--- src/rtl/fetch_seq_pkg.sv ---
// Shared types and constants for the SEQ core fetch sequencer.
package fetch_seq_pkg;

  typedef enum logic [1:0] {
    ST_REQ  = 2'd0,
    ST_HOLD = 2'd1,
    ST_HALT = 2'd2
  } fetch_state_e;

  localparam logic [31:0] INSTR_BYTES  = 32'd4;
  localparam logic [31:0] DEF_RESET_PC = 32'h0000_0000;
  localparam logic [31:0] DEF_TRAP_VEC = 32'h0000_0100;

endpackage

--- src/rtl/fetch_sequencer_next_pc.sv ---
// Combinational next-PC computation for an accepted instruction.
module next_pc_calc
  import fetch_seq_pkg::*;
(
  input  logic [31:0] instr_pc,
  input  logic        branch,
  input  logic        alu_zero,
  input  logic [63:0] imm,
  output logic [31:0] target,
  output logic        misaligned
);

  // Only the low word of the immediate can reach a 32-bit PC.
  logic unused_imm_hi_s;
  assign unused_imm_hi_s = ^imm[63:32];

  // Select taken-branch or sequential target, both modulo 2^32
  always_comb begin
    if (branch && alu_zero) begin
      target = instr_pc + (imm[31:0] << 1'b1);
    end else begin
      target = instr_pc + INSTR_BYTES;
    end
  end

  assign misaligned = (target[1:0] != 2'b00);

endmodule

--- src/rtl/fetch_sequencer.sv ---
// Program counter and single-outstanding imem fetch handshake for the SEQ core.
module fetch_sequencer
  import fetch_seq_pkg::*;
#(
  parameter logic [31:0] RESET_PC = DEF_RESET_PC,
  parameter logic [31:0] TRAP_VEC = DEF_TRAP_VEC
) (
  input  logic        clk,
  input  logic        reset,
  output logic        imem_req,
  output logic [31:0] imem_addr,
  input  logic        imem_ack,
  input  logic [31:0] imem_rdata,
  output logic        instr_valid,
  output logic [31:0] instr,
  output logic [31:0] instr_pc,
  input  logic        instr_ready,
  input  logic        branch,
  input  logic        alu_zero,
  input  logic [63:0] imm,
  input  logic        trap,
  input  logic        resume,
  output logic        misalign,
  output logic        halted
);

  fetch_state_e state_q, state_d;
  logic [31:0]  pc_q, pc_d;
  logic [31:0]  instr_q, instr_d;
  logic [31:0]  instr_pc_q, instr_pc_d;
  logic         instr_valid_q, instr_valid_d;
  logic         misalign_q, misalign_d;
  logic         squash_q, squash_d;
  logic [31:0]  target_s;
  logic         target_misaligned_s;

  next_pc_calc u_next_pc (
    .instr_pc   (instr_pc_q),
    .branch     (branch),
    .alu_zero   (alu_zero),
    .imm        (imm),
    .target     (target_s),
    .misaligned (target_misaligned_s)
  );

  // Next-state and datapath selection for the fetch FSM
  always_comb begin
    state_d       = state_q;
    pc_d          = pc_q;
    instr_d       = instr_q;
    instr_pc_d    = instr_pc_q;
    instr_valid_d = instr_valid_q;
    misalign_d    = misalign_q;
    squash_d      = squash_q;
    case (state_q)
      ST_REQ: begin
        if (imem_ack) begin
          if (trap || squash_q) begin
            // Response belongs to a fetch made stale by a trap: drop it.
            pc_d     = TRAP_VEC;
            squash_d = 1'b0;
          end else begin
            instr_d       = imem_rdata;
            instr_pc_d    = pc_q;
            instr_valid_d = 1'b1;
            state_d       = ST_HOLD;
          end
        end else begin
          // Request must stay stable until acked, so defer the redirect.
          if (trap) begin
            squash_d = 1'b1;
          end else begin
            squash_d = squash_q;
          end
        end
      end
      ST_HOLD: begin
        if (trap) begin
          pc_d          = TRAP_VEC;
          instr_valid_d = 1'b0;
          state_d       = ST_REQ;
        end else if (instr_valid_q && instr_ready) begin
          instr_valid_d = 1'b0;
          if (target_misaligned_s) begin
            misalign_d = 1'b1;
            state_d    = ST_HALT;
          end else begin
            pc_d    = target_s;
            state_d = ST_REQ;
          end
        end else begin
          state_d = ST_HOLD;
        end
      end
      ST_HALT: begin
        if (resume) begin
          misalign_d = 1'b0;
          pc_d       = TRAP_VEC;
          state_d    = ST_REQ;
        end else begin
          state_d = ST_HALT;
        end
      end
      default: begin
        state_d       = ST_REQ;
        instr_valid_d = 1'b0;
      end
    endcase
  end

  // FSM state and datapath registers
  always_ff @(posedge clk or posedge reset) begin
    if (reset) begin
      state_q       <= ST_REQ;
      pc_q          <= RESET_PC;
      instr_q       <= 32'd0;
      instr_pc_q    <= 32'd0;
      instr_valid_q <= 1'b0;
      misalign_q    <= 1'b0;
      squash_q      <= 1'b0;
    end else begin
      state_q       <= state_d;
      pc_q          <= pc_d;
      instr_q       <= instr_d;
      instr_pc_q    <= instr_pc_d;
      instr_valid_q <= instr_valid_d;
      misalign_q    <= misalign_d;
      squash_q      <= squash_d;
    end
  end

  // Gating with reset drops the request the moment reset asserts.
  assign imem_req    = (state_q == ST_REQ) && !reset;
  assign imem_addr   = pc_q;
  assign instr_valid = instr_valid_q;
  assign instr       = instr_q;
  assign instr_pc    = instr_pc_q;
  assign misalign    = misalign_q;
  assign halted      = (state_q == ST_HALT);

endmodule

--- config.mk ---
export PLATFORM = ihp-sg13g2
export DESIGN_NAME = fetch_sequencer
export DESIGN_NICKNAME = d
export VERILOG_FILES = /design/src/rtl/fetch_seq_pkg.sv /design/src/rtl/fetch_sequencer_next_pc.sv /design/src/rtl/fetch_sequencer.sv
export SDC_FILE = /design/constraint.sdc
export NUM_CORES = 1
export LEC_CHECK = 0
export ABC_AREA = 1
export BUFFER_PORTS_ARGS = -buffer_cell sg13g2_buf_2
export CAP_MARGIN = 20
export CORE_MARGIN = 17
export CORE_UTILIZATION = 52
export CTS_BUF_LIST = sg13g2_buf_8 sg13g2_buf_16
export DETAILED_ROUTE_END_ITERATION = 7
export HOLD_SLACK_MARGIN = 0.15
export PLACE_DENSITY = 0.81
export RECOVER_POWER = 25
export SYNTH_ARGS = -nofsm -noshare
export SYNTH_HDL_FRONTEND = slang
export SYNTH_SLANG_ARGS = --single-unit
--- constraint.sdc ---
create_clock -name clk -period 3.2 [get_ports clk]
set_input_delay 0.32 -clock clk [delete_from_list [all_inputs] [get_ports clk]]
set_output_delay 0.32 -clock clk [all_outputs]
set_load 0.01 [all_outputs]
# Word level (Yosys, flattened, before mapping)
# Cells that the tools add are included.
# totals
word_cells	67
in_bits	104
out_inout_bits	100
ff_bits	101
# classes
n_mux	28
eq_ne	12
n_bitwise	2
n_reduce_logical	16
n_addsub	2
# ops
cell	n
32-bit two-way mux	7
32-bit case mux with 3 select lines	1
32-bit by 3-bit adder with 32-bit output, second input constant	1
32-bit adder	1
2-bit inequality test, second input constant	7
2-bit two-way mux	6
1-bit two-way mux	11
3-bit inequality test, second input constant	2
2-bit case mux with 3 select lines	1
3-bit AND reduction	2
6-bit AND reduction	1
2-bit nonzero test	3
5-bit AND reduction	1
4-bit AND reduction	1
1-bit logical AND	3
1-bit case mux with 3 select lines	1
3-bit nonzero test	1
2-bit by 1-bit equality test with 1-bit output, second input constant	1
2-bit equality test, second input constant	1
2-bit logical NOT	1
2-bit by 1-bit inequality test with 1-bit output, second input constant	1
1-bit inverter	2
1-bit case mux with 2 select lines	1
2-bit AND reduction	1
other kinds (2)	2

# Logic depth before layout (Yosys ltp)
# Gate-level depths: netlist (run 1).
# depth
depth_word	7
depth_mapped	38
ltp_nobuf	38

# Hierarchy
# Synthesis (run 1) repeated with hierarchy kept, for this count alone.
# hier_totals
hier_cells	804
area_unflattened_um2	11427.1
# modules_own_cells
mod	cells_per_inst	area_each_um2	instances	seq_area_each_um2
fetch_sequencer	350	7772.9	1	4947.9
next_pc_calc	454	3654.2	1	0.0

# Worst setup path before layout (run 1)
# OpenSTA, ideal clock, no wires.
# synth_timing
path_kind	register to register
from	register instr_pc_q[3], in the netlist instr_pc[3]
to	register pc_q[31], in the netlist imem_addr[31]
period_less_slack_ns	2.681
setup_slack_ns	0.519
required_ns	3.082
stages_incl_launch_ff	39
n_path_buf	0
t_arrival_ns	2.562
setup_time_ns	0.118
cell_sequence	dfrbpq_1 > nand2_2 > nor3_2 > nand2_2 > nor2_2 > inv_2 > nor2_2 > inv_2 > nor2_2 > inv_2 > nor2_2 > nand2_2 > nor2_2 > inv_2 > nor2_2 > inv_2 > nor2_2 > inv_2 > (+3 left out) > inv_2 > nor2_2 > nand2_2 > nor2_2 > nand2_2 > nor2_2 > nand2_2 > nor2b_2 > nand2_2 > nor2b_2 > nand2_2 > nor2_2 > nand2_2 > nor2_2 > xnor2_1 > a21oi_1 > nand2_1 > nand2_2
# synth_via
elab_chain_len	6
elab_cells_between_ends	7
cone_classes	add/sub: 2; mux: 5
# synth_rtl
element	line	rtl
start, declared	fetch_sequencer.sv:30	logic [31:0] instr_pc_q, instr_pc_d;
start signal, assigned	fetch_sequencer.sv:125	instr_pc_q <= instr_pc_d;
32-bit by 3-bit adder with 32-bit output or 32-bit adder (tied branches)	fetch_sequencer_next_pc.sv:22, fetch_sequencer_next_pc.sv:20	
32-bit two-way mux (*)	fetch_sequencer_next_pc.sv:19	if (branch && alu_zero) begin
32-bit two-way mux (*)	fetch_sequencer.sv:84	if (target_misaligned_s) begin
32-bit two-way mux (*)	fetch_sequencer.sv:82	end else if (instr_valid_q && instr_ready) begin
32-bit two-way mux (*)	fetch_sequencer.sv:78	if (trap) begin
32-bit case mux with 3 select lines (*)	fetch_sequencer.sv:55	case (state_q)
end signal, assigned	fetch_sequencer.sv:123	pc_q <= pc_d;
end, declared	fetch_sequencer.sv:28	logic [31:0] pc_q, pc_d;
# Every way passes the cells marked *; elsewhere a longest branch is shown, timed or not. The select of a mux whose other input is x is not followed.
# A chain may end at the register's enable or synchronous reset.

# Worst setup path after layout (run 1)
# Same ends and word-level chain as after synthesis.

==> impl_metrics.tcl, run 1 <==
set metrics [dict create \
    rr_startpoint "instr_pc[3]$_DFFE_PP0P_" \
    finalCritPeriodShare_pct 94.79 \
    hold_depth 2 \
    cts_root_buffer "buf_8" \
    status "finished, violations left" \
    synthCells 776 \
    drv_fanout 1 \
    critPathMaxFanout 4 \
    hold_path_end "state_q[1]$_DFFE_PP0P_" \
    cts_sinks 101 \
    drtIter0Drc 316 \
    grt_pass1_vias 5483 \
    netlist_area_um2 10690 \
    core_area_um2 20010 \
    synthFlopType "dfrbpq_1" \
    drv_cap 0 \
    slew-limit-headroom_pct 90.34 \
    clk_pin_slew_ns 0.03 \
    ant_nets 0 \
    overflow 0 \
    rsz0062_at_grt "true" \
    die_x_um 177.4 \
    tightestPinTransition_ns 0.2423 \
    synth_warnings 1 \
    num_vias 5594 \
    setup_violations 0 \
    cp-startpoint "instr_pc[3]$_DFFE_PP0P_" \
    chipHeight_um 177.4 \
    reg2reg_depth 38 \
    startpoint_type "register" \
    hp-class "in -> reg" \
    h-tree-depth 4 \
    gr-usage-all-layers_pct 9.526 \
    regToRegEndpoint "imem_addr[31]$_DFFE_PP0P_" \
    post-route-util_pct 67.34 \
    routedWlPerCell_um 22.14 \
    grt_first_pass_wirelength_um 34920 \
    postSynthRegisterBits 101 \
    syn_nets 880 \
    multiInputGateArea_um2 4834 \
    powerDensity_nw_per_um2 321.1 \
    dr_wl_metal3_um 9044 \
    tapCellCount 0 \
    drcViolationCount 0 \
    fmax_ghz 0.3297 \
    io_pins 204 \
    crit_path_end_kind "register" \
    first_pass_iters 5 \
    synth_cell_types 29 \
    cp_common_cell "nor2_2" \
    antennaDiodeCount 0 \
    grt_max_degree 17 \
    insertion_delay_ns 0.29 \
    slowest_stage "dfrbpq_2" \
    hold_slack_ns 0.1757 \
    syn2layout_area_growth_pct 26.00 \
    violations "max-fanout violations" \
    fp-row-count 37 \
    worstHoldStart "resume" \
    antenna_found_initial 0 \
    vias_per_cell 5.374 \
    drive_gt1_share_pct 19.69 \
    portBuffers 170 \
    leakage_nw 482.7 \
    gp_congestion 0.5298 \
    dpl.hpwl_um 18380 \
    fill_cells 1068 \
    ff2ff_setup_slack_ns 0.17 \
    yosysSeqAreaShare_pct 46.28 \
    routed_wl_um 23050 \
    initial_core_util_pct 53.45 \
    max_stage_delay_ns 0.20 \
    required_ns 3.38 \
    hold_buffers 0 \
    arrival_ns 3.21 \
    irDropWorstVdd_v 0.005139 \
    drt-metal2-wl_um 13470 \
    path_class "reg -> reg" \
    wl_metal4_um 533 \
    syn_avg_cell_area_um2 13.78 \
    crit_buf_inv 7 \
    min_period_ns 3.033 \
    cts_buffer_depth 2 \
    seq_area_um2 4955 \
    cts_buffers 17 \
    finalHoldViolCount 0 \
    skew_ns 0.004723 \
    tritoncts "built" \
    maxSlewViolCount 0 \
    num-nets-final 1136 \
    cpLargestDelayFamily "simple AND/OR/NAND/NOR gates" \
    die_area_um2 31470 \
]
flip-flops by register name (all words and copies together) (netlist names):
signal	flops
imem_addr	32
instr	32
instr_pc	32
instr_valid	1
misalign	1
squash_q	1
state_q	2
worst reg2reg max path, delay by kind of cell (launching register included):
family | cells | stage delay, ns
buffers and inverters | 7 | 0.30
xor gates and xnor gates | 1 | 0.09
and+or+nand+nor | 29 | 2.25
AOI/OAI and AO/OA | 1 | 0.07
DFF | 1 | 0.20
cells by family after synthesis:
group,after synthesis,share of synthesized area (%)
simple gates,316,23.71
mux,33,5.600
xor+xnor,17,2.308
flops,101,46.28
buf+inv,152,8.519
compound gates,157,13.59
cell usage in the layout (no fill, tap or decap):
cell and n:
or2_1 1, inv_2 8, nor3_2 1, xor2_1 4, nand2_1 144, buf_8 1
a21oi_1 51, nor2b_2 2, buf_1 113, dfrbpq_2 4, a21o_1 5, a22oi_1 3
nand2b_1 21, and2_1 1, nand3_1 31, xnor2_1 13, buf_2 148, nor2_1 78
nor3_1 5, o21ai_1 97, nor2_2 14, dfrbpq_1 97, nand2_2 11, nor2b_1 4
inv_1 131, mux2_1 33, buf_16 16, nand3b_1 2, a221oi_1 1, and3_1 1
synth_stat cells (8+ instances only):
cell type / number / area (um2)
nand2_1: 144 / 1045
inv_1: 120 / 653.2
dfrbpq_1: 101 / 4948
o21ai_1: 97 / 880.0
nor2_1: 78 / 566.1
a21oi_1: 51 / 462.7
mux2_1: 33 / 598.8
nand3_1: 31 / 281.2
buf_1: 21 / 152.4
nand2b_1: 21 / 190.5
nor2_2: 14 / 152.4
xnor2_1: 13 / 188.7
nand2_2: 11 / 119.8
inv_2: 8 / 58.06
where the power goes:
group / switching, mW / total [mW] / internal (mW)
Clock: 0.383 / 1.14 / 0.758
Sequential: 0.128 / 2.24 / 2.11
Combinational: 0.519 / 0.946 / 0.426
layer usage:
layer   share of wire, %  vias to the layer above  global-route usage, %
Metal5                 0                        -                      0
Metal4               2.3                        0                      0
Metal3                39                       89                  13.82
Metal2                58                     2451                  25.61
Metal1                 -                     3054                      -
stage by stage:
stage / cells / total power [mW] / setup WS [ns] / area [um2] / TNS, ns
2_1_floorplan: 776 / 2.803 / 0.5192 / 10690 / 0
3_3_place_gp: 968 / 3.176 / 0.2792 / 12370 / 0
3_5_place_dp: 968 / 3.206 / 0.1832 / 12370 / 0
4_1_cts: 996 / 4.358 / 0.1183 / 13180 / 0
5_1_grt: 1041 / 4.514 / -0.1193 / 13470 / -0.3630
6_report: 1041 / 4.326 / 0.1667 / 13470 / 0
worst max path at each step:
| stage | to | depth (start not counted) |
|---|---|---|
| floorplan | imem_addr[31]$_DFFE_PP0P_ | 38 |
| global placement | imem_addr[31]$_DFFE_PP0P_ | 38 |
| detailed placement | imem_addr[31]$_DFFE_PP0P_ | 38 |
| CTS | imem_addr[31]$_DFFE_PP0P_ | 38 |
| global route | imem_addr[31]$_DFFE_PP0P_ | 38 |
| finish | imem_addr[31]$_DFFE_PP0P_ | 38 |
layout make-up:
cell class / count / share of cell area (%)
clock buffers: 17 / 5.562
clock inverters: 11 / 0.4444
inverters: 128 / 5.279
multi-input cells: 523 / 35.88
flip-flops and latches: 101 / 36.78
repair buffers: 261 / 16.05
timing repair:
item | in CTS | in global routing
resized for setup | 0 | 4
setup endpoints to repair | 0 | 4
setup buffers | 0 | 45
(Power assumes the default switching activity.)
==> run 2, diff against run 1 <==
- PLACE_DENSITY: 0.81 -> 0.8
- SYNTH_HIERARCHICAL: default -> 1
==> run 2 against run 1 <==
Compared with the run above:
- the run ends with max-fanout violations, negative setup slack unresolved
- sequential share of layout area is 2.4 points lower
- via count grew 6.1%
- largest power group unchanged
- setup slack worse by 0.32 ns
==> impl_metrics.tcl, run 2 <==
set metrics [dict create \
    status "finished, violations left" \
    violations "max-fanout violations, negative setup slack" \
    tapCellCount 0 \
    yosysSeqAreaShare_pct 43.30 \
    fp-row-count 38 \
    hold_depth 2 \
    drt-metal2-wl_um 13290 \
    fill_cells 1075 \
    ff2ff_setup_slack_ns -0.15 \
    core_area_um2 21240 \
    gp_congestion 0.5923 \
    dp_slack_ns -0.04121 \
    synthFlopType "dfrbpq_1" \
    tightestPinTransition_ns 0.4549 \
    min_period_ns 3.350 \
    grt_pass1_vias 5963 \
    drv_cap 0 \
    critPathMaxFanout 3 \
    overflow 0 \
    synth.area.top_cells "dfrbpq_1 (43%), nand2_1 (14%), mux2_1 (10%)" \
    cts_sinks 101 \
    antenna_found_initial 0 \
    cts_root_buffer "buf_8" \
    max_stage_delay_ns 0.19 \
    setup_slack_ns -0.1497 \
    reg2reg_depth 50 \
    powerDensity_nw_per_um2 280.6 \
    setup_violations 4 \
    final_cell_mix "nand2_1 (202), buf_2 (165), buf_1 (132)" \
    dr_wl_metal3_um 10910 \
    wl_metal4_um 647 \
    num_vias 5935 \
    die_area_um2 33210 \
    chipHeight_um 182.2 \
    slowest_stage "dfrbpq_1" \
    io_pins 204 \
    clk_pin_slew_ns 0.03 \
    skew_ns 0.001899 \
    die_x_um 182.2 \
    rsz0062_at_grt "true" \
    synth_compound_area_share_pct 5.907 \
    cts_buffer_depth 2 \
    leakage_nw 521.6 \
    first_pass_iters 4 \
    postSynthRegisterBits 101 \
    hp-class "in -> reg" \
    syn_nets 908 \
    crit_path_end_kind "register" \
    syn2layout_area_growth_pct 26.10 \
    slew-limit-headroom_pct 81.86 \
    routedWlPerCell_um 22.59 \
    cts_buffers 17 \
    drive_gt1_share_pct 23.27 \
    setup_tns_ns -0.4942 \
    finalHoldViolCount 0 \
    drv_fanout 1 \
    synth_top_area_cell "dfrbpq_1" \
    startpoint_type "register" \
    netlist_area_um2 11430 \
    regToRegEndpoint "imem_addr[29]$_DFFE_PP0P_" \
    synth_mux_area_share_pct 10.16 \
    synth_warnings 4 \
    synth_comb_area_leader "simple AND/OR/NAND/NOR gates" \
    tritoncts "built" \
    worstHoldStart "resume" \
    synthCells 804 \
    final_common_cell "nand2_1" \
    finalCritPeriodShare_pct 104.7 \
    hold_path_end "misalign$_DFFE_PP0P_" \
    post_synth_and_or_nand_nor_area_fraction_pct 30.63 \
    synth_cell_types 25 \
    path_class "reg -> reg" \
    arrival_ns 3.52 \
    rr_startpoint "instr_pc[3]$_DFFE_PP0P_" \
    synth_top_area_share_pct 43.30 \
    synthXorXnorAreaFrac_pct 1.778 \
    dpl.hpwl_um 19050 \
    antennaDiodeCount 0 \
    num-nets-final 1195 \
    synth.most_common_cell "nand2_1" \
    grt_max_degree 17 \
    insertion_delay_ns 0.29 \
    required_ns 3.37 \
    drcViolationCount 0 \
    maxSlewViolCount 0 \
    ant_nets 0 \
    portBuffers 170 \
    routed_wl_um 24850 \
    synthTopCellsByCount "nand2_1 (217), dfrbpq_1 (101), inv_1 (81)" \
    placedInstanceArea_um2 13140 \
    fmax_ghz 0.2985 \
    grt_first_pass_wirelength_um 38320 \
    syn_avg_cell_area_um2 14.21 \
    initial_core_util_pct 53.81 \
    vias_per_cell 5.395 \
    drtIter0Drc 257 \
    gr-usage-all-layers_pct 9.867 \
    final_area_um2 14410 \
    hold_slack_ns 0.1969 \
    irDropWorstVdd_v 0.004977 \
    h-tree-depth 4 \
    post-route-util_pct 67.86 \
    cp_common_cell "nor2_2" \
    hold_buffers 0 \
]
-- run 2: cell count changes after synthesis, moves of 30 or more --
cell / change
nor2b_1: +30
nor2_1: -61
o21ai_1: -79
nand3_1: +36
inv_1: -39
mux2_1: +31
nand2_1: +73
-- run 2: critical path: cells and delay by family, from the launching register on --
family                    cells  cell delay (ns)
buffers and inverters        19             0.90
DFF                           1             0.19
AOI/OAI and AO/OA             1             0.08
xor gates and xnor gates      1             0.09
and+or+nand+nor              29             1.94
-- run 2: how the worst max path moves through the flow --
stage,start,endpoint,slack (ns),depth (start not counted)
2_1_floorplan,instr_pc[3]$_DFFE_PP0P_,imem_addr[31]$_DFFE_PP0P_,0.18,49
3_3_place_gp,imm[0],imem_addr[31]$_DFFE_PP0P_,0.04,38
3_5_place_dp,imm[0],imem_addr[31]$_DFFE_PP0P_,-0.04,38
4_1_cts,instr_pc[2]$_DFFE_PP0P_,imem_addr[31]$_DFFE_PP0P_,0.0009,49
5_1_grt,instr_pc[2]$_DFFE_PP0P_,imem_addr[28]$_DFFE_PP0P_,-0.40,35
6_report,instr_pc[3]$_DFFE_PP0P_,imem_addr[29]$_DFFE_PP0P_,-0.15,50
-- run 2: report_power, final --
group          switching (mW)  internal [mW]  total (mW)
Combinational           0.397          0.380       0.777
Clock                   0.387          0.758        1.15
Sequential             0.0991           2.02        2.12
Total                   0.883           3.16        4.04
-- run 2: cells by family (layout without fill, tap and decap cells) --
family	Yosys count	after routing
DFF	101	101
xor gates and xnor gates	14	14
AOI/OAI and AO/OA	74	74
muxes	64	64
and+or+nand+nor	422	422
buffers and inverters	129	425
-- run 2: through the flow --
step,total power [mW],instances
after detailed placement,2.903,1018
after global routing,4.213,1100
after global placement,2.884,1018
final,4.044,1100
after floorplan,2.603,804
after CTS,4.061,1072
-- run 2: layer usage --
| metal | vias to the layer above | GRT usage (%) | part of all wire, % |
|---|---|---|---|
| Metal3 | 130 | 15.62 | 44 |
| Metal2 | 2600 | 24.76 | 53 |
| Metal4 | 0 | 0.1213 | 2.6 |
| Metal1 | 3205 | - | - |
| Metal5 | - | 0 | 0 |
-- run 2: what timing repair did --
action                                  CTS  global route
endpoints found under the setup margin    2            10
pin swaps                                 3            25
gates resized for setup                   1            31
cloned                                    0             0
endpoints found under the hold margin     0             0
setup buffers                            26            36
-- run 2: layout make-up --
class                           instances  area [um2]  area share, %
Clock buffer                           17       749.3          5.200
Clock inverter                         11       59.88         0.4155
Inverter                              100       584.2          4.054
Multi-Input combinational cell        574        5608          38.92
Sequential cell                       101        4953          34.37
Timing Repair Buffer                  297        2455          17.04
==> run 3, diff against run 2 <==
- SETUP_SLACK_MARGIN: default -> 0.05
==> run 3 against run 2 <==
Compared with the run above:
- the run still ends with max-fanout violations, negative setup slack unresolved
- critical path depth unchanged
- clock skew is 0.0084 ns higher
- die area unchanged
- routed wire length is 3.3% higher
- sequential power about the same
- first-iteration DRC count up 28%
- largest power group unchanged
- cell area rose by 2.1%
- combinational power grew 2%
==> impl_metrics.tcl, run 3 (synthesis results as in run 2) <==
set metrics [dict create \
    tritoncts "built" \
    setup_violations 3 \
    fmax_ghz 0.3078 \
    routed_wl_um 25670 \
    regToRegEndpoint "imem_addr[30]$_DFFE_PP0P_" \
    critPathMaxFanout 3 \
    worstHoldStart "resume" \
    vias_per_cell 5.426 \
    drcViolationCount 0 \
    finalCritPeriodShare_pct 101.5 \
    hold_depth 2 \
    wl_metal4_um 1414 \
    cp_common_cell "nor2_2" \
    grt_max_degree 17 \
    dp_slack_ns -0.04121 \
    reg2reg_depth 50 \
    max_stage_delay_ns 0.20 \
    skew_ns 0.01027 \
    gp_congestion 0.5923 \
    drv_fanout 1 \
    clk_pin_slew_ns 0.03 \
    post-route-util_pct 69.30 \
    overflow 0 \
    syn2layout_area_growth_pct 28.79 \
    die_x_um 182.2 \
    cp-startpoint "instr_pc[2]$_DFFE_PP0P_" \
    ant_nets 0 \
    num-nets-final 1237 \
    antenna_found_initial 0 \
    first_pass_iters 6 \
    final_cell_mix "nand2_1 (202), buf_1 (176), buf_2 (162)" \
    dr_wl_metal3_um 11070 \
    routedWlPerCell_um 22.48 \
    gr-usage-all-layers_pct 10.44 \
    ff2ff_setup_slack_ns -0.05 \
    drv_cap 0 \
    grt_first_pass_wirelength_um 40420 \
    crit_buf_inv 19 \
    tapCellCount 0 \
    num_vias 6196 \
    path_class "reg -> reg" \
    maxSlewViolCount 0 \
    powerDensity_nw_per_um2 275.8 \
    min_period_ns 3.249 \
    chipHeight_um 182.2 \
    hold_path_end "misalign$_DFFE_PP0P_" \
    cts_buffer_depth 2 \
    die_area_um2 33210 \
    hp-class "in -> reg" \
    initial_core_util_pct 53.81 \
    grt_pass1_vias 6243 \
    rsz0062_at_grt "true" \
    cts_buffers 17 \
    setup_tns_ns -0.1238 \
    drtIter0Drc 329 \
    antennaDiodeCount 0 \
    final_common_cell "nand2_1" \
    hold_slack_ns 0.1974 \
    finalHoldViolCount 0 \
    setup_slack_ns -0.04896 \
    core_area_um2 21240 \
    status "finished, violations left" \
    drive_gt1_share_pct 22.15 \
    dpl.hpwl_um 19050 \
    h-tree-depth 4 \
    cts_sinks 101 \
    crit_path_end_kind "register" \
    arrival_ns 3.43 \
    cts_root_buffer "buf_8" \
    rr_startpoint "instr_pc[2]$_DFFE_PP0P_" \
    startpoint_type "register" \
    portBuffers 170 \
    tightestPinTransition_ns 0.4669 \
    drt-metal2-wl_um 13180 \
    insertion_delay_ns 0.30 \
    io_pins 204 \
    required_ns 3.38 \
    cpLargestDelayFamily "simple AND/OR/NAND/NOR gates" \
    irDropWorstVdd_v 0.007100 \
    slew-limit-headroom_pct 81.38 \
    leakage_nw 510.9 \
    slowest_stage "dfrbpq_2" \
    violations "max-fanout violations, negative setup slack" \
    fp-row-count 38 \
]
run 3: stage by stage:
stage	std cells	cell area, um2	power [mW]
2_1_floorplan	804	11430	2.603
3_3_place_gp	1018	13140	2.884
3_5_place_dp	1018	13140	2.903
4_1_cts	1123	14510	4.065
5_1_grt	1142	14720	4.232
6_report	1142	14720	4.059
run 3: what timing repair did:
action                                  4_1_cts  5_1_grt
setup buffers                                77       39
pin swaps                                     7       23
hold endpoints to repair                      0        0
gates cloned                                  0        0
endpoints found under the setup margin        4       12
hold buffers                                  0        0
resized for setup                             2       27
run 3: worst reg2reg max path, delay by kind of cell, from the launching register on:
kind / cells / stage delay (ns)
buffers and inverters: 19 / 0.89
AND/OR/NAND/NOR: 31 / 2.05
flip-flops: 1 / 0.20
run 3: cell type report:
cell class	count	area, um2
clock buffers	17	749.3
fillers	1031	6519
repair buffers	339	2771
inverters	100	578.8
multi-input cells	574	5603
clock inverters	11	59.88
flip-flops and latches	101	4955
run 3: routing by layer:
layer | GRT usage (%) | part of all wire (%)
Metal5 | 0 | 0
Metal2 | 26.52 | 51
Metal3 | 15.95 | 43
Metal4 | 0.5389 | 5.5
run 3: worst max path at each step:
stage | endpoint | slack [ns] | depth (start not counted)
final | imem_addr[30]$_DFFE_PP0P_ | -0.05 | 50
after floorplan | imem_addr[31]$_DFFE_PP0P_ | 0.18 | 49
after global placement | imem_addr[31]$_DFFE_PP0P_ | 0.04 | 38
after CTS | imem_addr[31]$_DFFE_PP0P_ | 0.02 | 49
after global routing | imem_addr[31]$_DFFE_PP0P_ | -0.28 | 49
after detailed placement | imem_addr[31]$_DFFE_PP0P_ | -0.04 | 38
run 3: power by group:
part,internal (mW),switching [mW],total [mW]
registers,2.02,0.0996,2.12
clock network,0.758,0.385,1.14
logic,0.390,0.402,0.793
